## src/rtl/fir_mac_sequencer.sv

```systemverilog
// Time-multiplexed FIR controller: delay line, coefficient file and one shared MAC step per tap.
// Optional per-step saturation of the accumulator is enabled by defining FIR_SAT_EN.
module fir_mac_sequencer #(
    parameter int DW   = 8,
    parameter int CW   = 8,
    parameter int TAPS = 4,
    parameter int AW   = 2,
    parameter int ACCW = 18
) (
    input  logic                   clk,
    input  logic                   rst,
    input  logic                   in_valid,
    output logic                   in_ready,
    input  logic signed [DW-1:0]   in_data,
    input  logic                   coef_we,
    input  logic [AW-1:0]          coef_addr,
    input  logic signed [CW-1:0]   coef_data,
    output logic                   out_valid,
    input  logic                   out_ready,
    output logic signed [ACCW-1:0] out_data,
    output logic                   busy
);
    localparam logic [1:0] S_IDLE = 2'd0;
    localparam logic [1:0] S_MAC  = 2'd1;
    localparam logic [1:0] S_DONE = 2'd2;

    logic [1:0]             state_q, state_d;
    logic [AW-1:0]          k_q, k_d;
    logic [AW-1:0]          wr_ptr_q, wr_ptr_d;
    logic signed [ACCW-1:0] acc_q, acc_d;
    logic signed [ACCW-1:0] out_data_q, out_data_d;
    logic                   in_ready_q, out_valid_q, busy_q;
    logic signed [DW-1:0]   dline_q [TAPS];
    logic signed [CW-1:0]   coef_q  [TAPS];

    logic [AW:0]            rd_sum_s;
    logic [AW-1:0]          rd_addr_s;
    logic signed [DW+CW-1:0] prod_s;
    logic signed [ACCW-1:0] prod_ext_s;
    logic signed [ACCW-1:0] acc_next_s;
    logic                   last_tap_s;

    // Delay-line read address (wr_ptr - k) mod TAPS, valid for non-power-of-two TAPS too.
    always_comb begin
        rd_sum_s = {1'b0, wr_ptr_q} + (AW+1)'(TAPS) - {1'b0, k_q};
        if (rd_sum_s >= (AW+1)'(TAPS)) begin
            rd_addr_s = AW'(rd_sum_s - (AW+1)'(TAPS));
        end else begin
            rd_addr_s = AW'(rd_sum_s);
        end
    end

    assign prod_s     = dline_q[rd_addr_s] * coef_q[k_q];
    assign prod_ext_s = ACCW'(prod_s);
    assign last_tap_s = (k_q == AW'(TAPS - 1));

`ifdef FIR_SAT_EN
    logic signed [ACCW:0] sum_wide_s;

    // Clamp each accumulate step when the extra sign bit disagrees with the result MSB.
    always_comb begin
        sum_wide_s = {acc_q[ACCW-1], acc_q} + {prod_ext_s[ACCW-1], prod_ext_s};
        if (sum_wide_s[ACCW] != sum_wide_s[ACCW-1]) begin
            if (sum_wide_s[ACCW]) begin
                acc_next_s = {1'b1, {(ACCW-1){1'b0}}};
            end else begin
                acc_next_s = {1'b0, {(ACCW-1){1'b1}}};
            end
        end else begin
            acc_next_s = sum_wide_s[ACCW-1:0];
        end
    end
`else
    assign acc_next_s = acc_q + prod_ext_s;
`endif

    // Sequencer next-state logic.
    always_comb begin
        state_d    = state_q;
        k_d        = k_q;
        wr_ptr_d   = wr_ptr_q;
        acc_d      = acc_q;
        out_data_d = out_data_q;
        case (state_q)
            S_IDLE: begin
                if (in_valid) begin
                    acc_d   = {ACCW{1'b0}};
                    k_d     = {AW{1'b0}};
                    state_d = S_MAC;
                end else begin
                    state_d = S_IDLE;
                end
            end
            S_MAC: begin
                acc_d = acc_next_s;
                if (last_tap_s) begin
                    out_data_d = acc_next_s;
                    wr_ptr_d   = (wr_ptr_q == AW'(TAPS - 1)) ? {AW{1'b0}} : wr_ptr_q + AW'(1);
                    state_d    = S_DONE;
                end else begin
                    k_d = k_q + AW'(1);
                end
            end
            S_DONE: begin
                if (out_ready) begin
                    state_d = S_IDLE;
                end else begin
                    state_d = S_DONE;
                end
            end
            default: begin
                state_d = S_IDLE;
            end
        endcase
    end

    // State, datapath and storage registers; outputs are registered from the next state.
    always_ff @(posedge clk or posedge rst) begin
        if (rst) begin
            state_q     <= S_IDLE;
            k_q         <= {AW{1'b0}};
            wr_ptr_q    <= {AW{1'b0}};
            acc_q       <= {ACCW{1'b0}};
            out_data_q  <= {ACCW{1'b0}};
            in_ready_q  <= 1'b1;
            out_valid_q <= 1'b0;
            busy_q      <= 1'b0;
            for (int i = 0; i < TAPS; i++) begin
                dline_q[i] <= {DW{1'b0}};
                coef_q[i]  <= {CW{1'b0}};
            end
        end else begin
            state_q     <= state_d;
            k_q         <= k_d;
            wr_ptr_q    <= wr_ptr_d;
            acc_q       <= acc_d;
            out_data_q  <= out_data_d;
            in_ready_q  <= (state_d == S_IDLE);
            out_valid_q <= (state_d == S_DONE);
            busy_q      <= (state_d != S_IDLE);
            if ((state_q == S_IDLE) && in_valid) begin
                dline_q[wr_ptr_q] <= in_data;
            end
            if (coef_we && (state_q != S_MAC)) begin
                coef_q[coef_addr] <= coef_data;
            end
        end
    end

    assign in_ready  = in_ready_q;
    assign out_valid = out_valid_q;
    assign out_data  = out_data_q;
    assign busy      = busy_q;
endmodule
```

## config.mk

```make
export PLATFORM = asap7
export DESIGN_NAME = fir_mac_sequencer
export DESIGN_NICKNAME = d
export VERILOG_FILES = /design/src/rtl/fir_mac_sequencer.sv
export SDC_FILE = /design/constraint.sdc
export NUM_CORES = 1
export LEC_CHECK = 0
export BUFFER_PORTS_ARGS = -buffer_cell BUFx4_ASAP7_75t_R
export CORE_MARGIN = 1
export CORE_UTILIZATION = 25
export CORNER = BC
export DETAILED_ROUTE_END_ITERATION = 12
export HOLD_SLACK_MARGIN = 6.0
export PLACE_DENSITY_LB_ADDON = 0.2
export SETUP_SLACK_MARGIN = 30.0
export SYNTH_ARGS = -nofsm -noshare
export SYNTH_HDL_FRONTEND = slang
export SYNTH_SLANG_ARGS = --single-unit
```

## constraint.sdc

```tcl
# times in ps, capacitances in fF
create_clock -name clk -period 955 [get_ports clk]
set_input_delay 191 -clock clk [delete_from_list [all_inputs] [get_ports clk]]
set_output_delay 191 -clock clk [all_outputs]
set_load 2 [all_outputs]
```

== Yosys cells after proc, flatten, opt, wreduce, memory -nomap -nowiden ==
Index checks and enable logic that the tools add are counted.

* Register bits after elaboration: 109
* Bits of input ports: 23
* Output and inout port bits: 21
* Word-level logic and storage cells: 76

* $add $sub $neg: 6
* $mul: 1
* $lt $le $gt $ge: 7
* Eq/ne operators: 8
* Multiplexer cells: 23
* Bitwise operators: 4
* Reduce and logical (&&, ||, !) cells: 11

{| class="wikitable"
|+ Operator list
! operator !! number
|-
| $bwmux W32 || 2
|-
| $mux W8 || 6
|-
| $pmux W18 S2 || 1
|-
| $bmux W8 S2 || 2
|-
| $demux W8 S2 || 2
|-
| $add A18 B16 Y18 || 1
|-
| $mux W18 || 1
|-
| $mul A8 B8 Y16 || 1
|-
| $ge A3 B3 Y1 const B || 5
|-
| $mux W2 || 6
|-
| $not A2 Y3 || 4
|-
| $eq A2 B2 Y1 const B || 4
|-
| $lt A3 B1 Y1 const B || 2
|-
| $pmux W2 S3 || 1
|-
| $add A2 B1 Y2 const B || 2
|-
| $logic_and A1 B1 Y1 || 4
|-
| $logic_not A2 Y1 || 2
|-
| $ne A2 B2 Y1 const B || 2
|-
| $pmux W2 S2 || 1
|-
| $reduce_and A2 Y1 || 2
|-
| $reduce_bool A2 Y1 || 2
|-
| $add A2 B3 Y3 const B || 1
|-
| $reduce_and A3 Y1 || 1
|-
| $sub A3 B2 Y3 || 1
|-
| other kinds (4) || 4
|}

== Depth between registers and ports, before layout ==
Gate-level depths: netlist (run 1).

* Word-level depth: 11
* Depth in mapped cells: 29

== Least setup slack after synthesis (run 1) ==
Ideal clock, no wire load.

* Path type: register -> register
* Start point: register wr_ptr_q[1]
* End point: register acc_q[17]
* Setup time: 14.8 ps
* Arrival time: 663.2 ps
* Required time: 940.2 ps
* Slack: 277.0 ps
* Stages on the path, launching flop included: 29
* Clock period less this slack: 678.0 ps
* Cell sequence: DFFASRHQNx1 XOR2x2 AO21x1 BUFx6f NAND2x2 NAND2x1 OA211x2 AO21x1 BUFx2 AND2x2 FAx1 INVx1 FAx1 XOR2x2 FAx1 OR3x1 INVx1 NOR2x1 AND2x2 FAx1 INVx1 MAJx2 OA21x2 OA211x2 OR4x1 OA21x2 AO32x1 XNOR2x1 AO21x1

* Longest elaborated chain between the ends: 11

{| class="wikitable"
|+ Ends and longest elaborated chain
! what !! RTL line !! RTL
|-
| start: declaration || 29 || <nowiki>logic [AW-1:0] wr_ptr_q, wr_ptr_d;</nowiki>
|-
| start signal: assignment || 122 || <nowiki>wr_ptr_q <= {AW{1'b0}};</nowiki>
|-
| start signal: assignment || 135 || <nowiki>wr_ptr_q <= wr_ptr_d;</nowiki>
|-
| $add A2 B3 Y3 (*) || 45 || <nowiki>rd_sum_s = {1'b0, wr_ptr_q} + (AW+1)'(TAPS) - {1'b0, k_q};</nowiki>
|-
| $sub A3 B2 Y3 (*) || 45 ||
|-
| $ge A3 B3 Y1 or $sub A2 B1 Y2 (tied branches) || 46, 47 ||
|-
| $mux W2 (*) || 46 || <nowiki>if (rd_sum_s >= (AW+1)'(TAPS)) begin</nowiki>
|-
| $not A2 Y3 (not written as such) (*) || 53 || <nowiki>assign prod_s = dline_q[rd_addr_s] * coef_q[k_q];</nowiki>
|-
| $bmux W8 S2 (*) || 53 ||
|-
| $mux W8 (not written as such) (*) (2 in a row) || 53 ||
|-
| $mul A8 B8 Y16 (*) || 53 ||
|-
| $add A18 B16 Y18 (*) || 74 || <nowiki>assign acc_next_s = acc_q + prod_ext_s;</nowiki>
|-
| $pmux W18 S2 (*) || 84 || <nowiki>case (state_q)</nowiki>
|-
| end signal: assignment || 123 || <nowiki>acc_q <= {ACCW{1'b0}};</nowiki>
|-
| end: declaration || 30 || <nowiki>logic signed [ACCW-1:0] acc_q, acc_d;</nowiki>
|}

Mark *: on every way between the ends. The rest lies on a longest branch, timed or not. The select of a mux whose other input is x is not followed.
A chain may end at the register's enable or synchronous reset.

== Worst setup path after layout (run 1) ==
* Start point: register k_q[1]
* End point: register out_data_q[17], in the netlist out_data[17]

* Longest elaborated chain between the ends: 9

{| class="wikitable"
|+ Ends and longest elaborated chain
! what !! RTL line !! RTL
|-
| start: declaration || 28 || <nowiki>logic [AW-1:0] k_q, k_d;</nowiki>
|-
| start signal: assignment || 121 || <nowiki>k_q <= {AW{1'b0}};</nowiki>
|-
| start signal: assignment || 134 || <nowiki>k_q <= k_d;</nowiki>
|-
| $sub A3 B2 Y3 || 45 ||
|-
| $ge A3 B3 Y1 or $sub A2 B1 Y2 (tied branches) || 46, 47 ||
|-
| $mux W2 || 46 ||
|-
| $not A2 Y3 (not written as such) || 53 ||
|-
| $bmux W8 S2 || 53 ||
|-
| $mux W8 (not written as such) (2 in a row) || 53 ||
|-
| $mul A8 B8 Y16 || 53 ||
|-
| $add A18 B16 Y18 || 74 ||
|-
| end signal: assignment || 124 || <nowiki>out_data_q <= {ACCW{1'b0}};</nowiki>
|-
| end signal: assignment || 137 || <nowiki>out_data_q <= out_data_d;</nowiki>
|-
| end: declaration || 31 || <nowiki>logic signed [ACCW-1:0] out_data_q, out_data_d;</nowiki>
|}

Parallel ways exist; a longest one is shown, timed or not. The select of a mux whose other input is x is not followed.

==> flow_metrics.env, run 1 <==
export IMPL_status="complete, no violations"
export IMPL_areaGrowthSynthToFinish_pct=10.29
export IMPL_rrSetupSlack_ps=179
export IMPL_critical_path_arrival_ps=806
export IMPL_drv_cap=0
export IMPL_overflow=0
export IMPL_cpMostUsedCell="FAx1"
export IMPL_clk_pin_slew_ps=17
export IMPL_drt_antenna_violating_nets=0
export IMPL_cts_root_buf="BUFx8"
export IMPL_synth_warnings=1
export IMPL_drc=0
export IMPL_diodes=0
export IMPL_io_pins=44
export IMPL_m2_length_um=1277
export IMPL_worst_pin_slew_ps=180.3
export IMPL_end_kind="flop"
export IMPL_clock_path_buffers=2
export IMPL_die_h_um=24.56
export IMPL_die_area_sq_um=603.2
export IMPL_viasPerCell=6.580
export IMPL_clock_sinks=108
export IMPL_yosys_register_bits=108
export IMPL_yosysTopAreaCell="DFFASRHQNx1"
export IMPL_cp_slowest_cell="DFFASRHQNx1"
export IMPL_rows=83
export IMPL_routed_wl_m4_um=104
export IMPL_async_reset_ff_frac=1.000
export IMPL_start_util=0.2521
export IMPL_finalSetupViolations=0
export IMPL_yosys_area_share_xor_xnor=0.09511
export IMPL_drv_slew=0
export IMPL_avgSynthCellArea_sq_um=0.1355
export IMPL_grt_pass1_vias=7411
export IMPL_post_dp_hpwl_um=2075
export IMPL_cts_resized=0
export IMPL_synth_area_leaders="DFFASRHQNx1 (32%), FAx1 (9.9%), NAND2x1 (8.0%)"
export IMPL_crit_path_max_incr_delay_ps=85
export IMPL_final_hold_violation_count=0
export IMPL_synth_simple_gate_area_frac=0.1992
export IMPL_synth_main_ff_cell="DFFASRHQNx1"
export IMPL_detail_route_wl_per_cell_um=2.197
export IMPL_portBuffers=43
export IMPL_rsz0062_at_grt="false"
export IMPL_first_iter_violations=167
export IMPL_instances_no_fill=1228
export IMPL_cts_tree="done"
export IMPL_ys_seq_area_frac=0.3218
export IMPL_critPathKind="reg -> reg"
export IMPL_fmax_ghz=1.289
export IMPL_synth_top_area_frac=0.3218
export IMPL_first_pass_iters=2
export IMPL_netlist_area_sq_um=127.2
export IMPL_gp_congestion=0.5517
export IMPL_holdCritPathClass="reg -> reg"
export IMPL_htree_levels=3
export IMPL_ctsHoldBuffers=0
export IMPL_synth_commonest_cells="INVx1 (126), NAND2x1 (117), DFFASRHQNx1 (108), OA21x2 (80), FAx1 (62)"
export IMPL_utilization=0.2781
export IMPL_nNetsFinal=1142
export IMPL_ys_types=39
export IMPL_dp_cells=1212
export IMPL_cp_max_fo=18
export IMPL_track_usage=0.05578
export IMPL_required_ps=985
export IMPL_cts_made_buffers=9
export IMPL_drive_gt1_frac=0.3098
export IMPL_grt_pass1_wl_um=4246
export IMPL_wl_m3_um=1273
export IMPL_synth_comb_area_leader="simple AND/OR/NAND/NOR gates"
export IMPL_critPathLaunchType="flop"
export IMPL_relSlewSlack=0.4365
export IMPL_dieWidth_um=24.56
export IMPL_clkLatencyLatePin_ps=47
export IMPL_synth_fa_ha_area_frac=0.1108
export IMPL_synth_compound_area_frac=0.1989
export IMPL_cts_setup_buffers=0
export IMPL_synthCells=939
export IMPL_grt_max_degree=109
export IMPL_core_area_sq_um=504.6
export IMPL_tns_ps=0
export IMPL_fin_skew_ps=5.673
export IMPL_synthMostInstantiatedCell="INVx1"
export IMPL_vias=8080
export IMPL_final_min_clock_period_ps=775.6
export IMPL_routed_wl_um=2698
export IMPL_fin_crit_sh=0.8122
==> sequential cells by signal (all words and copies together), names as in the netlist <==
signal     count
coef_q        32
dline_q       32
acc_q         18
out_data      18
k_q            2
wr_ptr_q       2
busy           1
in_ready       1
out_valid      1
state_q        1
==> path summary, 6_finish.rpt <==
kind	from	cells past startpoint	end
min in group asynchronous	rst	3	dline_q[8]
worst max register to register	k_q[1]	26	out_data[17]
worst max-delay path	k_q[1]	26	out_data[17]
worst min-delay path	acc_q[2]	1	acc_q[2]
worst min register to register	acc_q[2]	1	acc_q[2]
max in group asynchronous	rst	3	in_ready
==> worst max-delay path: cells and delay by family, from the launching register on <==
| family | cells | cell delay, ps |
|---|---|---|
| DFF | 1 | 85 |
| adders and majority gates | 5 | 182 |
| AOI/OAI and AO/OA | 7 | 167 |
| xor gates and xnor gates | 3 | 77 |
| and+or+nand+nor | 8 | 201 |
| buffers and inverters | 3 | 38 |
==> layout make-up <==
cell class                 instances  area [sq um]
tap                              166         4.841
multi-input combinational        657         76.85
inverter                         126         5.526
fill                            2343         364.3
clock inverter                     3        0.5249
clock buffer                      13         2.129
timing repair buffer              47         4.797
sequential                       108         40.94
tie                              108         4.724
==> layer usage <==
metal  part of all wire  GRT usage
M7                    0          0
M6                    0          0
M5                0.016    0.01167
M4                0.039    0.01392
M3                 0.47     0.1051
M2                 0.47     0.1424
==> layout by cell type (no fill, tap or decap), types with 2 or more instances in the layout <==
master,netlist,final
BUFx8,0,10
MAJx2,11,11
OAI22x1,14,14
INVx1,126,125
TIEHIx1,1,108
FAx1,62,62
NOR2x1,34,34
NAND2x1,117,117
XOR2x2,18,18
OR3x1,25,25
OR4x1,3,3
OA211x2,15,15
AND3x1,18,18
BUFx4,0,43
DFFASRHQNx1,108,108
BUFx3,6,3
XNOR2x1,5,5
NAND2x2,2,2
OA21x2,80,80
AO22x1,2,2
AO211x2,6,6
BUFx2,35,2
AO21x1,52,52
AND4x1,3,3
AOI21x1,12,12
AOI22x1,4,4
XNOR2x2,52,52
AND2x2,55,55
OAI21x1,25,25
INVx5,0,2
OR2x2,24,24
AOI211x1,6,6
AO221x1,5,5
==> metrics by stage <==
| stage | setup slack, ps | hold WS (ps) | cell area (sq um) |
|---|---|---|---|
| 4_1_cts | 173.7 | 39.35 | 140.3 |
| 3_3_place_gp | 193.8 | 38.38 | 137.7 |
| 2_1_floorplan | 277.0 | 37.03 | 131.9 |
| 3_5_place_dp | 181.3 | 38.58 | 137.7 |
| 6_report | 179.4 | 38.96 | 140.3 |
| 5_1_grt | 140.7 | 40.38 | 140.3 |
==> kinds of logic (layout without fill, tap and decap cells) <==
family | Yosys count | in the layout
buf+inv | 173 | 189
fa+ha+maj | 73 | 73
compound gates | 224 | 224
simple gates | 285 | 285
xor+xnor | 75 | 75
flops | 108 | 108
other cells | 1 | 108
Power of run 1 is not shown: default switching activity piles up to over one toggle a cycle in this logic, so the estimate is an artifact.
==> inputs of run 2 (changes only) <==
- clock period: 955 -> 650 ps (I/O delays scaled with it)
==> flow_metrics.env, run 2 (same netlist as run 1, synthesis figures left out) <==
export IMPL_first_pass_iters=4
export IMPL_grt_pass1_wl_um=4503
export IMPL_grt_pass1_vias=7970
export IMPL_fmax_ghz=1.566
export IMPL_portBuffers=43
export IMPL_grt_max_degree=56
export IMPL_areaGrowthSynthToFinish_pct=16.08
export IMPL_clock_path_buffers=2
export IMPL_overflow=0
export IMPL_holdCritPathClass="reg -> reg"
export IMPL_clkLatencyLatePin_ps=48
export IMPL_gp_congestion=0.5671
export IMPL_post_dp_hpwl_um=2242
export IMPL_htree_levels=3
export IMPL_final_cell_mix="INVx1 (123), NAND2x1 (115), DFFASRHQNx1 (108), TIEHIx1 (108), OA21x2 (80)"
export IMPL_cp_max_fo=6
export IMPL_die_h_um=24.56
export IMPL_final_min_clock_period_ps=638.6
export IMPL_final_hold_violation_count=0
export IMPL_worst_hold_path_endpoint="acc_q[2]"
export IMPL_fin_skew_ps=6.160
export IMPL_tns_ps=0
export IMPL_utilization=0.2927
export IMPL_rr_worst_depth=25
export IMPL_core_area_sq_um=504.6
export IMPL_drt_antenna_violating_nets=0
export IMPL_nNetsFinal=1216
export IMPL_critical_path_arrival_ps=670
export IMPL_relSlewSlack=0.3091
export IMPL_rsz0062_at_grt="true"
export IMPL_critPathKind="reg -> reg"
export IMPL_start_util=0.2521
export IMPL_detail_route_wl_per_cell_um=2.212
export IMPL_required_ps=681
export IMPL_dieWidth_um=24.56
export IMPL_timing_rr_end="out_data[17]"
export IMPL_clk_pin_slew_ps=16
export IMPL_cts_made_buffers=9
export IMPL_layout_commonest_cell="INVx1"
export IMPL_track_usage=0.05951
export IMPL_hold_depth=1
export IMPL_routed_wl_um=2880
export IMPL_ctsHoldBuffers=0
export IMPL_whs_ps=39.17
export IMPL_worst_pin_slew_ps=221.1
export IMPL_rows=83
export IMPL_clock_sinks=108
export IMPL_viasPerCell=6.506
export IMPL_hp_start="acc_q[2]"
export IMPL_diodes=0
export IMPL_r2r_start="wr_ptr_q[1]"
export IMPL_io_pins=44
export IMPL_vias=8471
export IMPL_drc=0
export IMPL_status="complete, no violations"
export IMPL_die_area_sq_um=603.2
export IMPL_finalSetupViolations=0
export IMPL_drv_cap=0
export IMPL_critPathLaunchType="flop"
export IMPL_fin_crit_sh=0.9824
export IMPL_cts_tree="done"
export IMPL_reg_top3="coef_q (32), dline_q (32)"
export IMPL_drv_slew=0
export IMPL_end_kind="flop"
export IMPL_drive_gt1_frac=0.3627
export IMPL_crit_start="wr_ptr_q[1]"
export IMPL_cts_root_buf="BUFx8"
export IMPL_first_iter_violations=132
export IMPL_rrSetupSlack_ps=11
==> run 2: cell count changes in the layout (fill, tap and decap cells not counted), sizes merged <==
cell	before	now
BUF	60	134
==> run 2: per-layer routing <==
layer	global-route usage	vias to the layer above	wire length, um
M7	0	-	0
M6	0	0	0
M5	0.01207	2	49
M4	0.01431	35	125
M3	0.1144	269	1375
M2	0.1500	5011	1330
M1	-	3154	-
==> run 2: what timing repair did <==
item,in CTS,in global routing
cloned,1,0
pin swaps,33,22
setup buffers,14,6
endpoints found under the hold margin,0,0
gates resized for setup,11,3
endpoints found under the setup margin,12,16
==> run 2: worst max path at each step <==
stage                         endpoint  depth (start not counted)
after CTS                 out_data[17]                         25
after global routing         acc_q[17]                         27
after detailed placement  out_data[17]                         26
final                     out_data[17]                         25
after floorplan              acc_q[17]                         28
after global placement    out_data[17]                         26
==> run 2: critical path, stage by stage (launching register included) <==
cell	delay, ps
DFFASRHQNx1	53
XNOR2x1	22
OR3x2	29
NAND2x2	18
NAND2x1	7
OA211x2	25
AO21x2	21
BUFx3	16
AND2x4	14
FAx1	29
INVx1	14
FAx1	34
INVx1	14
FAx1	29
INVx1	14
FAx1	46
FAx1	46
BUFx3	19
MAJx2	21
OA21x2	19
OA211x2	25
OR4x1	31
OA21x2	21
AO32x1	24
XNOR2x1	12
AO21x1	15
==> run 2: final cells by class <==
type                            instances  area [sq um]
Sequential cell                       108         40.94
Clock inverter                          3        0.5395
Clock buffer                           13         2.129
Multi-Input combinational cell        657         77.27
Tie cell                              108         4.724
Inverter                              126         5.555
Fill cell                            2362         356.9
Tap cell                              166         4.841
Timing Repair Buffer                  121         11.69
==> run 2: per-stage QoR <==
step	cells	setup slack, ps	cell area (sq um)
global route	1302	-12.81	147.7
finish	1302	11.45	147.7
global placement	1265	-3.134	142.7
CTS	1296	2.574	147.1
floorplan	1046	-19.94	132.1
detailed placement	1265	-9.248	142.7
Power of run 2 is left out for the same reason.
==> inputs of run 3 (changes only) <==
- CORE_MARGIN: 1 -> 2.5
- GPL_TIMING_DRIVEN: unset -> 0
==> flow_metrics.env, run 3 (same netlist as run 1, synthesis figures left out) <==
export IMPL_cts_tree="done"
export IMPL_clkLatencyLatePin_ps=47
export IMPL_clock_path_buffers=2
export IMPL_cts_made_buffers=9
export IMPL_clk_pin_slew_ps=17
export IMPL_core_area_sq_um=498.5
export IMPL_required_ps=683
export IMPL_grt_max_degree=54
export IMPL_fin_ws_ps=-3.911
export IMPL_htree_levels=3
export IMPL_status="finished with violations"
export IMPL_drv_slew=0
export IMPL_io_pins=44
export IMPL_routed_wl_m4_um=170
export IMPL_stdcell_area_sq_um=150.4
export IMPL_final_min_clock_period_ps=653.9
export IMPL_holdCritPathClass="reg -> reg"
export IMPL_nNetsFinal=1239
export IMPL_die_h_um=27.56
export IMPL_fin_crit_sh=1.006
export IMPL_fmax_ghz=1.529
export IMPL_diodes=0
export IMPL_drive_gt1_frac=0.3770
export IMPL_layout_commonest_cell="INVx1"
export IMPL_wl_m3_um=1437
export IMPL_start_util=0.2552
export IMPL_crit_path_max_incr_delay_ps=45
export IMPL_ctsHoldBuffers=0
export IMPL_track_usage=0.04868
export IMPL_drv_cap=0
export IMPL_dpl_cell_area_sq_um=141.8
export IMPL_detail_route_wl_per_cell_um=2.277
export IMPL_drt_antenna_violating_nets=0
export IMPL_rows=82
export IMPL_viasPerCell=6.526
export IMPL_critPathKind="reg -> reg"
export IMPL_critical_path_arrival_ps=686
export IMPL_overflow=0
export IMPL_reg_top3="coef_q (32), dline_q (32)"
export IMPL_cp_slowest_cell="FAx1"
export IMPL_grt_pass1_vias=8007
export IMPL_clock_sinks=108
export IMPL_first_iter_violations=148
export IMPL_critPathLaunchType="flop"
export IMPL_rsz0062_at_grt="true"
export IMPL_dieWidth_um=27.56
export IMPL_gp_congestion=0.5370
export IMPL_fillCellCount=2432
export IMPL_end_kind="flop"
export IMPL_final_cell_mix="INVx1 (121), NAND2x1 (113), DFFASRHQNx1 (108), TIEHIx1 (108), OA21x2 (80)"
export IMPL_first_pass_iters=4
export IMPL_worst_pin_slew_ps=95.23
export IMPL_areaGrowthSynthToFinish_pct=18.17
export IMPL_drc=0
export IMPL_m2_length_um=1336
export IMPL_die_area_sq_um=759.6
export IMPL_cpMostUsedCell="FAx1"
export IMPL_portBuffers=42
export IMPL_cp_max_fo=8
export IMPL_vias=8634
export IMPL_finalSetupViolations=4
export IMPL_fin_skew_ps=4.222
export IMPL_cts_root_buf="BUFx8"
export IMPL_final_hold_violation_count=0
export IMPL_grt_pass1_wl_um=4619
export IMPL_post_dp_hpwl_um=2261
export IMPL_routed_wl_um=3013
export IMPL_violations="negative setup slack"
export IMPL_relSlewSlack=0.7024
==> run 3: changes by cell type in the layout (fill, tap and decap cells not counted), sizes merged <==
cell,previous run,this run
BUF,134,154
INV,128,130
NAND2,119,120
==> run 3: critical path: cells and delay by family, from the launching register on <==
family                     cells  cell delay (ps)
AOI/OAI and AO/OA              6              118
xor gates and xnor gates       3               72
adders and majority gates      5              152
buffers and inverters          7               95
DFF                            1               44
and+or+nand+nor                9              149
==> run 3: timing repair <==
| action | in CTS | in global routing |
|---|---|---|
| resized for setup | 30 | 4 |
| cloned | 1 | 0 |
| endpoints found under the setup margin | 17 | 14 |
| setup buffers | 46 | 6 |
| pin swaps | 54 | 14 |
==> run 3: path summary, 6_finish.rpt <==
| path | start | to | slack (ps) | cells past startpoint |
|---|---|---|---|---|
| setup / recovery | k_q[1] | out_data[13] | -4 | 30 |
| hold / removal | out_data[5] | out_data[5] | 40 | 1 |
| setup reg to reg | k_q[1] | out_data[13] | -4 | 30 |
| hold reg to reg | out_data[5] | out_data[5] | 40 | 1 |
| max in group asynchronous | rst | in_ready | 480 | 3 |
| min in group asynchronous | rst | dline_q[15] | 92 | 2 |
==> run 3: area by class of cell <==
| cell class | count | area (sq um) | share of cell area |
|---|---|---|---|
| plain buffers | 47 | 4.345 | 0.02890 |
| clock buffers | 11 | 1.925 | 0.01280 |
| clock inverters | 5 | 0.7144 | 0.004751 |
| inverters | 126 | 5.599 | 0.03723 |
| multi-input cells | 658 | 77.57 | 0.5159 |
| flip-flops and latches | 108 | 40.94 | 0.2723 |
| well taps | 164 | 4.782 | 0.03180 |
| tie cells | 108 | 4.724 | 0.03142 |
| repair buffers | 96 | 9.769 | 0.06497 |
==> run 3: routing by layer <==
layer | track usage | share of wire | vias up
M6 | 0 | 0 | 0
M2 | 0.1162 | 0.44 | 5124
M4 | 0.01634 | 0.056 | 44
M1 | - | - | 3197
M5 | 0.01007 | 0.023 | 0
M3 | 0.09420 | 0.48 | 269
M7 | 0 | 0 | -
==> run 3: through the flow <==
| step | worst slack [ps] | hold slack, ps | setup TNS [ps] | cells | util |
|---|---|---|---|---|---|
| 2_1_floorplan | -19.94 | 37.03 | -76.65 | 1046 | - |
| 3_3_place_gp | -72.50 | 39.08 | -506.4 | 1252 | 0.2831 |
| 3_5_place_dp | -72.97 | 38.79 | -518.9 | 1254 | 0.2845 |
| 4_1_cts | -7.474 | 39.56 | -25.75 | 1317 | 0.3003 |
| 5_1_grt | -26.93 | 40.72 | -193.3 | 1323 | 0.3016 |
| 6_report | -3.911 | 39.65 | -8.500 | 1323 | 0.3016 |
Power of run 3 is left out for the same reason.
